`src/rtl/majority_voter_seq.sv`:
```
// majority_voter_seq: registered N-input majority voter with configurable
// threshold, even-N tie-break, persistence filter on the voted output and a
// saturating dissent counter.
//
// Optional build macro: MAJ_VOTER_MASK_EN
//   When defined, adds the vote_mask input (1 = voter excluded). Masked votes
//   are forced to 0, the majority is judged against the active voter count,
//   and samples with no active voter leave the dissent counter untouched.
//   When undefined, all N voters are always active.
module majority_voter_seq #(
    parameter int unsigned N      = 4,
    parameter int unsigned THRESH = 0,
    parameter int unsigned HOLD   = 2,
    parameter int unsigned ERR_W  = 8
) (
    input  logic                       clk,
    input  logic                       rst,
    input  logic                       in_valid,
    input  logic [N-1:0]               votes,
`ifdef MAJ_VOTER_MASK_EN
    input  logic [N-1:0]               vote_mask,
`endif
    input  logic                       tie_val,
    input  logic                       clr_err,
    output logic                       out_valid,
    output logic [$clog2(N+1)-1:0]     count,
    output logic                       vote_raw,
    output logic                       vote_out,
    output logic [ERR_W-1:0]           dissent_cnt
);

    localparam int unsigned CW = $clog2(N+1);

    // Constants used by the default (strict majority) rule, sized to the
    // popcount width so every compare is unsigned at CW bits.
    localparam logic [CW-1:0] MAJ_T  = CW'(N / 2 + 1);
    localparam logic [CW-1:0] HALF_N = CW'(N / 2);
    localparam logic [CW-1:0] ALL_N  = CW'(N);
    localparam logic [CW-1:0] THR_C  = CW'(THRESH);
    localparam bit            N_EVEN = ((N % 2) == 0);

    // ------------------------------------------------------------------
    // Sample evaluation (combinational)
    // ------------------------------------------------------------------
    logic [N-1:0]  votes_eff;
    logic [CW-1:0] pc;          // popcount of the effective votes
    logic [CW-1:0] active;      // number of voters taking part
    logic          result;      // vote for this sample
    logic          unanimous;   // all active voters agree
    logic          dissent_inc; // sample counts as dissent

`ifdef MAJ_VOTER_MASK_EN
    logic [CW-1:0] mask_pc;
    logic [CW:0]   pc_x2;
    logic [CW:0]   active_x;

    // Apply the mask and derive the active voter count.
    always_comb begin
        votes_eff = votes & ~vote_mask;
        mask_pc   = '0;
        for (int unsigned i = 0; i < N; i++) begin
            mask_pc = mask_pc + CW'(vote_mask[i]);
        end
        active = ALL_N - mask_pc;
    end
`else
    // All voters active; the effective votes are the raw inputs.
    always_comb begin
        votes_eff = votes;
        active    = ALL_N;
    end
`endif

    // Popcount of the effective votes at CW bits.
    always_comb begin
        pc = '0;
        for (int unsigned i = 0; i < N; i++) begin
            pc = pc + CW'(votes_eff[i]);
        end
    end

    // Threshold / majority decision for the current sample.
    always_comb begin
        result = 1'b0;
`ifdef MAJ_VOTER_MASK_EN
        pc_x2    = {pc, 1'b0};
        active_x = {1'b0, active};
        if (active == '0) begin
            result = 1'b0;
        end else if (THRESH != 0) begin
            result = (pc >= THR_C);
        end else if (pc_x2 > active_x) begin
            result = 1'b1;
        end else if (pc_x2 == active_x) begin
            result = tie_val;
        end else begin
            result = 1'b0;
        end
`else
        if (THRESH != 0) begin
            result = (pc >= THR_C);
        end else if (N_EVEN && (pc == HALF_N)) begin
            result = tie_val;
        end else begin
            result = (pc >= MAJ_T);
        end
`endif
    end

    // Unanimity is judged against the active voter count; an empty voter
    // set never counts as dissent.
    always_comb begin
        unanimous   = (pc == '0) || (pc == active);
        dissent_inc = in_valid && !unanimous && (active != '0);
    end

    // ------------------------------------------------------------------
    // Stage 1: registered valid, popcount and raw vote
    // ------------------------------------------------------------------
    logic          valid_q, valid_d;
    logic [CW-1:0] count_q, count_d;
    logic          raw_q,   raw_d;

    // Next-state for stage 1: count and raw vote hold on idle cycles.
    always_comb begin
        valid_d = in_valid;
        count_d = count_q;
        raw_d   = raw_q;
        if (in_valid) begin
            count_d = pc;
            raw_d   = result;
        end
    end

    // Stage 1 registers.
    always_ff @(posedge clk or posedge rst) begin
        if (rst) begin
            valid_q <= 1'b0;
            count_q <= '0;
            raw_q   <= 1'b0;
        end else begin
            valid_q <= valid_d;
            count_q <= count_d;
            raw_q   <= raw_d;
        end
    end

    assign out_valid = valid_q;
    assign count     = count_q;
    assign vote_raw  = raw_q;

    // ------------------------------------------------------------------
    // Persistence filter on the voted output
    // ------------------------------------------------------------------
    generate
        if (HOLD == 0) begin : g_bypass
            assign vote_out = raw_q;
        end else begin : g_filter
            localparam int unsigned FW = (HOLD > 1) ? $clog2(HOLD) : 1;
            localparam logic [FW-1:0] LAST = FW'(HOLD - 1);

            logic [FW-1:0] flt_q, flt_d;
            logic          out_q, out_d;

            // Count consecutive valid samples that disagree with the
            // current output; any agreeing sample restarts the count.
            always_comb begin
                flt_d = flt_q;
                out_d = out_q;
                if (valid_q) begin
                    if (raw_q == out_q) begin
                        flt_d = '0;
                    end else if (flt_q == LAST) begin
                        out_d = raw_q;
                        flt_d = '0;
                    end else begin
                        flt_d = flt_q + FW'(1);
                    end
                end
            end

            // Filter registers; reset discards any partial progress.
            always_ff @(posedge clk or posedge rst) begin
                if (rst) begin
                    flt_q <= '0;
                    out_q <= 1'b0;
                end else begin
                    flt_q <= flt_d;
                    out_q <= out_d;
                end
            end

            assign vote_out = out_q;
        end
    endgenerate

    // ------------------------------------------------------------------
    // Saturating dissent counter
    // ------------------------------------------------------------------
    logic [ERR_W-1:0] dissent_q, dissent_d;

    // Clear has priority over a simultaneous increment; no wrap at the top.
    always_comb begin
        dissent_d = dissent_q;
        if (clr_err) begin
            dissent_d = '0;
        end else if (dissent_inc && (dissent_q != '1)) begin
            dissent_d = dissent_q + ERR_W'(1);
        end
    end

    // Dissent counter register.
    always_ff @(posedge clk or posedge rst) begin
        if (rst) begin
            dissent_q <= '0;
        end else begin
            dissent_q <= dissent_d;
        end
    end

    assign dissent_cnt = dissent_q;

endmodule

```
`config.mk`:
```
export PLATFORM = asap7
export DESIGN_NAME = majority_voter_seq
export DESIGN_NICKNAME = d
export VERILOG_FILES = /design/src/rtl/majority_voter_seq.sv
export SDC_FILE = /design/constraint.sdc
export NUM_CORES = 1
export LEC_CHECK = 0
export BUFFER_PORTS_ARGS = -buffer_cell BUFx4_ASAP7_75t_R
export CORE_AREA = 0.5 0.5 6.1 6.3
export CORNER = WC
export DETAILED_ROUTE_END_ITERATION = 10
export DIE_AREA = 0 0 6.6 6.8
export GPL_ROUTABILITY_DRIVEN = 0
export PLACE_DENSITY = 0.7
export SLEW_MARGIN = 10
export SYNTH_ARGS = -nofsm -noshare
export SYNTH_HDL_FRONTEND = slang
export SYNTH_SLANG_ARGS = --single-unit
```
`constraint.sdc`:
```
# times in ps, capacitances in fF
create_clock -name clk -period 580 [get_ports clk]
set_input_delay 145 -clock clk [delete_from_list [all_inputs] [get_ports clk]]
set_output_delay 145 -clock clk [all_outputs]
set_load 2 [all_outputs]
```
==> results of run 1 <==
-- cell usage after synthesis --
cell / number / share of area, %
INVx1: 20 / 7.0
DFFASRHQNx1: 15 / 45
AND3x1: 6 / 4.2
AO21x1: 6 / 4.2
NOR2x1: 6 / 4.2
OR3x1: 6 / 4.2
OA21x2: 5 / 4.1
NAND2x1: 4 / 2.8
AND4x2: 3 / 2.8
XNOR2x2: 3 / 3.8
AND2x2: 2 / 1.4
AND4x1: 2 / 1.6
BUFx2: 2 / 1.2
INVx2: 2 / 0.93
OA211x2: 2 / 1.9
OR4x2: 2 / 1.9
AO32x1: 1 / 0.93
AOI211x1: 1 / 1.4
BUFx6f: 1 / 1.2
FAx1: 1 / 1.6
NAND3x1: 1 / 1.3
OR4x1: 1 / 0.81
TIEHIx1: 1 / 0.35
XOR2x2: 1 / 1.3
-- cell families after synthesis --
family / Yosys count / synth area share (%)
compound gates: 15 / 12.4
other cells: 1 / 0.348
buf+inv: 25 / 10.2
simple gates: 33 / 25.1
fa+ha+maj: 1 / 1.62
flops: 15 / 45.2
xor+xnor: 4 / 5.10
-- cell type report --
type,instances,area share [%]
timing repair buffer,23,13.8
tie,15,3.89
inverter,22,5.88
sequential,15,33.7
multi-input combinational,53,33.0
clock buffer,4,2.51
tap,42,7.27
-- worst reg2reg max path, stage delays in order, from the launching register on --
cell and delay [ps]:
DFFASRHQNx1 127, OR4x1 81, OR3x1 62, AND4x2 38, OR3x1 48, NAND2x1 21
-- power by group --
part | total (mW) | leakage [nW] | switching [mW] | internal (mW)
clock network | 0.0177 | 7.07 | 0.00792 | 0.00978
registers | 0.0234 | 31.5 | 0.00254 | 0.0208
logic | 0.0204 | 141 | 0.00881 | 0.0115
-- worst paths after layout --
path,start,endpoint,slack (ps),cells after the start
min in group asynchronous,rst,dissent_cnt[1]$_DFFE_PP0P_,133,2
max in group asynchronous,rst,dissent_cnt[3]$_DFFE_PP0P_,402,2
max reg2reg,dissent_cnt[1]$_DFFE_PP0P_,dissent_cnt[4]$_DFFE_PP0P_,174,5
min,in_valid,out_valid$_DFF_PP0_,95,1
max,votes[1],dissent_cnt[5]$_DFFE_PP0P_,90,7
min reg2reg,dissent_cnt[3]$_DFFE_PP0P_,dissent_cnt[3]$_DFFE_PP0P_,102,1
-- state kept, by name, summed over array words and instances (netlist names) --
register and flops:
g_filter.flt_q 1, count 3, vote_raw 1, vote_out 1, out_valid 1, dissent_cnt 8
-- metal layers --
| layer | routed length, um | up-vias |
|---|---|---|
| M1 | - | 363 |
| M3 | 103 | 39 |
| M4 | 14 | 18 |
| M6 | 0 | 0 |
| M7 | 0 | - |
| M5 | 9 | 0 |
| M2 | 74 | 480 |
-- through the flow --
| step | hold slack, ps | utilization, % | total power [mW] |
|---|---|---|---|
| finish | 95.4 | 54.0 | 0.0615 |
| global route | 90.7 | 54.0 | 0.0637 |
| CTS | 94.1 | 54.0 | 0.0617 |
| detailed placement | 103 | 52.6 | 0.0443 |
| global placement | 101 | 52.6 | 0.0441 |
| floorplan | 92.6 | - | 0.0376 |
==> results.sh, run 1 <==
export IMPL_status="finished, final reports clean"
export IMPL_multi_input_area_um2=5.55
export IMPL_place_area_um2=16.4
export IMPL_std_cell_rows=21
export IMPL_hold_buffers=0
export IMPL_fin_crit_ps=490
export IMPL_routed_wl_um=201
export IMPL_rsz0062_at_grt="false"
export IMPL_finClkSkew_ps=6.57
export IMPL_grt_pass1_wl_um=339
export IMPL_cts_sinks=15
export IMPL_setup_violations=0
export IMPL_n_fill_cell=162
export IMPL_dp_slack_ps=21.3
export IMPL_die_area_um2=44.9
export IMPL_fmax_ghz=2.04
export IMPL_m4_usage_pct=2.39
export IMPL_postCtsSetupBuffers=0
export IMPL_slew_viol_final=0
export IMPL_cp_cell_sequence="BUFx4 > FAx1 > BUFx2 > OR3x1 > AND4x2 > NAND3x1 > OA211x2"
export IMPL_crit_path_max_fanout=7
export IMPL_grt_max_degree=16
export IMPL_area_growth_pct=34.1
export IMPL_drt_iter0_drc=7
export IMPL_die_h_um=6.80
export IMPL_layout_common_cells="BUFx4, INVx1, DFFASRHQNx1, TIEHIx1"
export IMPL_m3_usage_pct=12.5
export IMPL_avgViaCountPerCell=5.17
export IMPL_final_cells=174
export IMPL_critPathBufInv=2
export IMPL_syn_inst=94
export IMPL_cts_root_buf="BUFx2"
export IMPL_hold_viol_final=0
export IMPL_yosysWarnings=1
export IMPL_ys_ff_latch=15
export IMPL_start_util_pct=40.2
export IMPL_fin_ws_ps=90.0
export IMPL_cts_inserted_buffers=3
export IMPL_cts_tree="done"
export IMPL_port_buffers=22
export IMPL_track_usage_pct=6.13
export IMPL_drive_gt1_share_pct=35.6
export IMPL_worstPathArrival_ps=526
export IMPL_avgSynthCellArea_um2=0.134
export IMPL_seq_area_um2=5.69
export IMPL_yosys_cell_types_count=24
export IMPL_pin_count=23
export IMPL_core_um2=31.2
export IMPL_overflow=0
export IMPL_first_global_vias=873
export IMPL_grtUsagem2_pct=12.2
export IMPL_num_antenna_cells=0
export IMPL_dp_cells=170
export IMPL_drc=0
export IMPL_cp_slowest_cell="FAx1"
export IMPL_maxCapViolCount=0
export IMPL_die_w_um=6.60
export IMPL_cp_end_kind="register"
export IMPL_synth_area_um2=12.6
export IMPL_crit_type="in2reg"
export IMPL_dp_final_hpwl_um=160
export IMPL_final_common_cell="BUFx4"
export IMPL_final_antenna_net_count=0
export IMPL_num_vias=900
export IMPL_peakVddDrop_uv=2490
export IMPL_clkTransAtPathRegs_ps=45
export IMPL_dr_pass1_iters=2
export IMPL_design_area_um2=16.9
export IMPL_startpoint_type="input port"
export IMPL_power_density_nw_per_um2=3650
export IMPL_final_period_utilization_pct=84.5
export IMPL_hold_class="in2reg"
export IMPL_final_nets=143
export IMPL_ys_seq_area_share_pct=45.2
export IMPL_cp_required_ps=616
export IMPL_slew_headroom_pct=38.8
export IMPL_worst_pin_slew_ps=196
export IMPL_clkLatencyLatePin_ps=65
export IMPL_p_leak_nw=179
export IMPL_max_stage_delay_ps=99
export IMPL_cts_resized=0
export IMPL_htreeDepth=1
export IMPL_critPathTopFamily="simple AND/OR/NAND/NOR gates"
export IMPL_top_usage_layer="M3"
export IMPL_cts_path_max_buffers=2
export IMPL_setup_tns_ps=0
export IMPL_wl_per_cell_um=1.16
(Power assumes the default switching activity.)
==> run 2, diff against run 1 <==
Settings changed: PLACE_DENSITY 0.7 to 0.73.
Clock period 580 ps to 433 ps, I/O delays scaled along.
==> run 2 against run 1 <==
- register-to-register slack worse by 130 ps
- cell count is 5.2% higher
- sequential share of layout area is 1.4 points lower
- largest power group unchanged
- die area stayed put
==> results.sh, run 2 (synthesis gave the netlist of run 1 again) <==
export IMPL_finClkSkew_ps=5.72
export IMPL_wl_m4_um=14
export IMPL_startpoint_type="input port"
export IMPL_final_cells=183
export IMPL_die_area_um2=44.9
export IMPL_drive_gt1_share_pct=39.7
export IMPL_hold_viol_final=0
export IMPL_start_util_pct=40.2
export IMPL_pin_count=23
export IMPL_power_density_nw_per_um2=4790
export IMPL_maxCapViolCount=0
export IMPL_track_usage_pct=6.60
export IMPL_drc=0
export IMPL_power_mw=0.0842
export IMPL_status="finished, final reports clean"
export IMPL_holdWs_ps=59.6
export IMPL_hold_class="in2reg"
export IMPL_grt_pass1_wl_um=366
export IMPL_n_fill_cell=177
export IMPL_wl_m2_um=80
export IMPL_crit_type="in2reg"
export IMPL_die_w_um=6.60
export IMPL_overflow=0
export IMPL_final_common_cell="INVx1"
export IMPL_fin_ws_ps=8.72
export IMPL_setup_violations=0
export IMPL_cts_tree="done"
export IMPL_final_period_utilization_pct=98.0
export IMPL_drt_iter0_drc=17
export IMPL_area_growth_pct=40.0
export IMPL_cts_sinks=15
export IMPL_fmax_ghz=2.36
export IMPL_std_cell_rows=21
export IMPL_final_nets=152
export IMPL_cts_root_buf="BUFx2"
export IMPL_worstPathArrival_ps=461
export IMPL_core_um2=31.2
export IMPL_min_delay_worst_endpoint="out_valid$_DFF_PP0_"
export IMPL_die_h_um=6.80
export IMPL_slew_headroom_pct=38.1
export IMPL_layout_common_cells="INVx1, BUFx4, DFFASRHQNx1, TIEHIx1, BUFx2"
export IMPL_hold_buffers=0
export IMPL_port_buffers=22
export IMPL_dr_pass1_iters=2
export IMPL_place_area_um2=16.9
export IMPL_peakVddDrop_uv=3630
export IMPL_regToRegEndpoint="dissent_cnt[0]$_DFFE_PP0P_"
export IMPL_fin_crit_ps=424
export IMPL_cp_required_ps=469
export IMPL_routed_wl_um=215
export IMPL_dp_slack_ps=-112
export IMPL_r2r_start="dissent_cnt[0]$_DFFE_PP0P_"
export IMPL_worst_pin_slew_ps=198
export IMPL_final_antenna_net_count=0
export IMPL_dp_final_hpwl_um=177
export IMPL_avgViaCountPerCell=5.17
export IMPL_num_antenna_cells=0
export IMPL_cp_end_kind="register"
export IMPL_m3_length_um=109
export IMPL_clkLatencyLatePin_ps=64
export IMPL_slew_viol_final=0
export IMPL_clkTransAtPathRegs_ps=44
export IMPL_num_vias=947
export IMPL_cts_path_max_buffers=2
export IMPL_p_leak_nw=195
export IMPL_r2r_cells=6
export IMPL_wl_per_cell_um=1.17
export IMPL_dp_cells=177
export IMPL_rrSetupSlack_ps=40
export IMPL_htreeDepth=1
export IMPL_cts_inserted_buffers=3
export IMPL_crit_path_max_fanout=6
export IMPL_largest_register_ff_count=8
export IMPL_grt_max_degree=16
export IMPL_design_area_um2=17.6
export IMPL_min_path_cells=1
export IMPL_min_from="in_valid"
export IMPL_first_global_vias=883
run 2: worst max-delay path by stage:
stage,startpoint,to,slack (ps),depth (start not counted)
after floorplan,votes[0],dissent_cnt[5]$_DFFE_PP0P_,-75,7
after global placement,votes[0],dissent_cnt[6]$_DFFE_PP0P_,-106,7
after detailed placement,votes[0],dissent_cnt[6]$_DFFE_PP0P_,-112,7
after CTS,votes[0],dissent_cnt[6]$_DFFE_PP0P_,8,8
after global routing,votes[0],dissent_cnt[6]$_DFFE_PP0P_,-0.4,8
final,votes[0],dissent_cnt[6]$_DFFE_PP0P_,9,8
run 2: stage by stage:
| step | setup TNS (ps) | util (%) |
|---|---|---|
| global route | -0.420 | 56.3 |
| global placement | -907 | 54.2 |
| detailed placement | -964 | 54.2 |
| finish | 0 | 56.3 |
| floorplan | -405 | - |
| CTS | 0 | 56.0 |
run 2: routing by layer:
layer  global-route usage, %  up-vias  part of all wire, %
M1                         -      381                    -
M2                      14.5      496                   37
M3                      12.5       52                   51
M4                      2.39       18                  6.5
M5                      3.33        0                  5.1
M6                         0        0                    0
M7                         0        -                    0
run 2: worst max-delay path: stages:
cell,delay [ps]
BUFx4f,24
FAx1,84
BUFx3,41
NAND2x1,19
OA21x2,49
AND4x2,68
AO21x1,32
AND3x1,36
run 2: cell type report:
class / count / area, um^2 / area share (%)
clock buffers: 4 / 0.423 / 2.40
inverters: 22 / 0.991 / 5.63
multi-input cells: 53 / 5.55 / 31.6
flip-flops and latches: 15 / 5.69 / 32.3
well taps: 42 / 1.22 / 6.96
tie cells: 15 / 0.656 / 3.73
repair buffers: 32 / 3.06 / 17.4
run 2: power by group:
part | internal [mW] | total [mW] | switching [mW]
Combinational | 0.0168 | 0.0296 | 0.0126
Sequential | 0.0279 | 0.0310 | 0.00312
Clock | 0.0131 | 0.0237 | 0.0105
Total | 0.0578 | 0.0842 | 0.0263
run 2: timing repair:
action	in CTS	in global routing
setup endpoints to repair	10	1
pin swaps	3	3
setup buffers	1	1
resized for setup	3	1
cloned	0	0
==> run 3, diff against run 2 <==
Settings changed: CORE_AREA 0.5 0.5 6.1 6.3 to 0.5 0.5 5.5 5.7, DIE_AREA 0 0 6.6 6.8 to 0 0 6 6.2, PLACE_DENSITY 0.73 to 0.83.
Clock period 433 ps to 475 ps, I/O delays scaled along.
==> run 3 against run 2 <==
- routed wire length shrank 4.7%
- clock-buffer cell count did not move
- utilization up 12 points
- global-route usage grew 0.92 points
- combinational power shrank 10%
- register-to-register slack better by 36 ps
- critical path type unchanged
- sequential power down 9.0%
- critical endpoint unchanged
- power decreased by 17%
- sequential share of layout area is 0.85 points higher
- non-clock buffer count is 2 lower
- critical path depth unchanged
- largest power group unchanged
==> results.sh, run 3 (synthesis gave the netlist of run 1 again) <==
export IMPL_holdWs_ps=73.5
export IMPL_dr_pass1_iters=2
export IMPL_fmax_ghz=2.20
export IMPL_start_util_pct=49.9
export IMPL_drive_gt1_share_pct=38.8
export IMPL_rsz0062_at_grt="false"
export IMPL_cts_root_buf="BUFx2"
export IMPL_wl_per_cell_um=1.16
export IMPL_min_from="in_valid"
export IMPL_routed_wl_um=205
export IMPL_fin_ws_ps=20.7
export IMPL_final_cells=177
export IMPL_cts_resized=0
export IMPL_die_w_um=6
export IMPL_seqPwrFrac_pct=40.1
export IMPL_hold_class="in2reg"
export IMPL_drt_iter0_drc=10
export IMPL_final_common_cell="BUFx4"
export IMPL_num_vias=911
export IMPL_dp_final_hpwl_um=167
export IMPL_final_nets=150
export IMPL_regToRegEndpoint="dissent_cnt[0]$_DFFE_PP0P_"
export IMPL_finClkSkew_ps=5.10
export IMPL_dp_slack_ps=-53.3
export IMPL_power_density_nw_per_um2=4100
export IMPL_grt_max_degree=16
export IMPL_htreeDepth=1
export IMPL_power_mw=0.0703
export IMPL_min_path_cells=1
export IMPL_seq_area_um2=5.69
export IMPL_port_buffers=22
export IMPL_avgViaCountPerCell=5.15
export IMPL_layout_common_cells="BUFx4, INVx1, DFFASRHQNx1, TIEHIx1, BUFx2"
export IMPL_worst_pin_slew_ps=199
export IMPL_cp_required_ps=510
export IMPL_crit_type="in2reg"
export IMPL_cts_inserted_buffers=3
export IMPL_clkLatencyLatePin_ps=62
export IMPL_p_leak_nw=188
export IMPL_clkTransAtPathRegs_ps=40
export IMPL_core_um2=25.2
export IMPL_r2r_start="dissent_cnt[2]$_DFFE_PP0P_"
export IMPL_std_cell_rows=19
export IMPL_rrSetupSlack_ps=76
export IMPL_pin_count=23
export IMPL_overflow=0
export IMPL_die_h_um=6.20
export IMPL_n_fill_cell=153
export IMPL_cts_path_max_buffers=2
export IMPL_first_global_vias=871
export IMPL_p_clk_share_pct=22.3
export IMPL_status="finished, final reports clean"
export IMPL_die_area_um2=37.2
export IMPL_intPower_mw=0.0470
export IMPL_r2r_cells=6
export IMPL_slew_viol_final=0
export IMPL_final_period_utilization_pct=95.7
export IMPL_min_delay_worst_endpoint="out_valid$_DFF_PP0_"
export IMPL_cts_sinks=15
export IMPL_track_usage_pct=7.52
export IMPL_final_antenna_net_count=0
export IMPL_switching_share_pct=32.9
export IMPL_multi_input_area_um2=5.55
export IMPL_drc=0
export IMPL_comb_power_share_pct=37.6
export IMPL_peakVddDrop_uv=2320
export IMPL_setup_violations=0
export IMPL_num_antenna_cells=0
export IMPL_dp_cells=172
export IMPL_maxCapViolCount=0
export IMPL_worstPathArrival_ps=490
export IMPL_area_growth_pct=36.4
export IMPL_hold_viol_final=0
export IMPL_p_switching_mw=0.0231
export IMPL_slew_headroom_pct=37.8
export IMPL_cts_tree="done"
export IMPL_cp_end_kind="register"
export IMPL_grt_pass1_wl_um=344
export IMPL_largest_register_ff_count=8
export IMPL_startpoint_type="input port"
export IMPL_fin_crit_ps=454
export IMPL_crit_path_max_fanout=6
export IMPL_hold_buffers=0
==> run 3: per-layer routing <==
layer	wire length, um	GRT usage [%]	vias up
M1	-	-	377
M5	11	4.49	0
M6	0	0	0
M3	103	14.8	41
M7	0	0	-
M2	79	16.3	479
M4	11	1.64	14
==> run 3: layout make-up <==
class | count | share of cell area (%)
tap | 38 | 6.46
clock buffer | 4 | 1.70
inverter | 22 | 5.78
multi-input combinational | 53 | 32.4
timing repair buffer | 30 | 16.7
tie | 15 | 3.83
sequential | 15 | 33.2
==> run 3: what timing repair did <==
item                                    4_1_cts  5_1_grt
setup buffers                                 0        1
endpoints found under the setup margin        0        1
endpoints found under the hold margin         0        0
==> run 3: worst max-delay path by stage <==
| stage | startpoint | endpoint | slack (ps) | depth (start not counted) |
|---|---|---|---|---|
| finish | votes[0] | dissent_cnt[6]$_DFFE_PP0P_ | 21 | 8 |
| floorplan | votes[0] | dissent_cnt[5]$_DFFE_PP0P_ | -44 | 7 |
| detailed placement | votes[0] | dissent_cnt[6]$_DFFE_PP0P_ | -53 | 7 |
| CTS | votes[0] | dissent_cnt[6]$_DFFE_PP0P_ | 19 | 7 |
| global placement | votes[0] | dissent_cnt[6]$_DFFE_PP0P_ | -39 | 7 |
| global route | votes[0] | dissent_cnt[6]$_DFFE_PP0P_ | 12 | 8 |
==> run 3: metrics by stage <==
stage | area [um^2] | setup TNS [ps] | util [%]
6_report | 17.1 | 0 | 68.0
5_1_grt | 17.1 | 0 | 68.0
4_1_cts | 17.1 | 0 | 67.7
3_5_place_dp | 16.8 | -331 | 66.5
3_3_place_gp | 16.8 | -202 | 66.5
2_1_floorplan | 13.2 | -153 | -
==> run 3: power groups by stage <==
stage                     registers, mW  logic [mW]  clock network [mW]
after floorplan                  0.0287      0.0173                   0
after global placement           0.0288      0.0255                   0
after detailed placement         0.0290      0.0260                   0
after CTS                        0.0283      0.0261              0.0159
after global routing             0.0285      0.0276              0.0169
final                            0.0282      0.0265              0.0157
==> run 3: critical path: stages <==
cell,delay (ps)
BUFx4,38
FAx1,89
BUFx3,39
NAND2x1,19
OA21x2,49
AND4x2,68
AO21x1,32
AND3x1,35
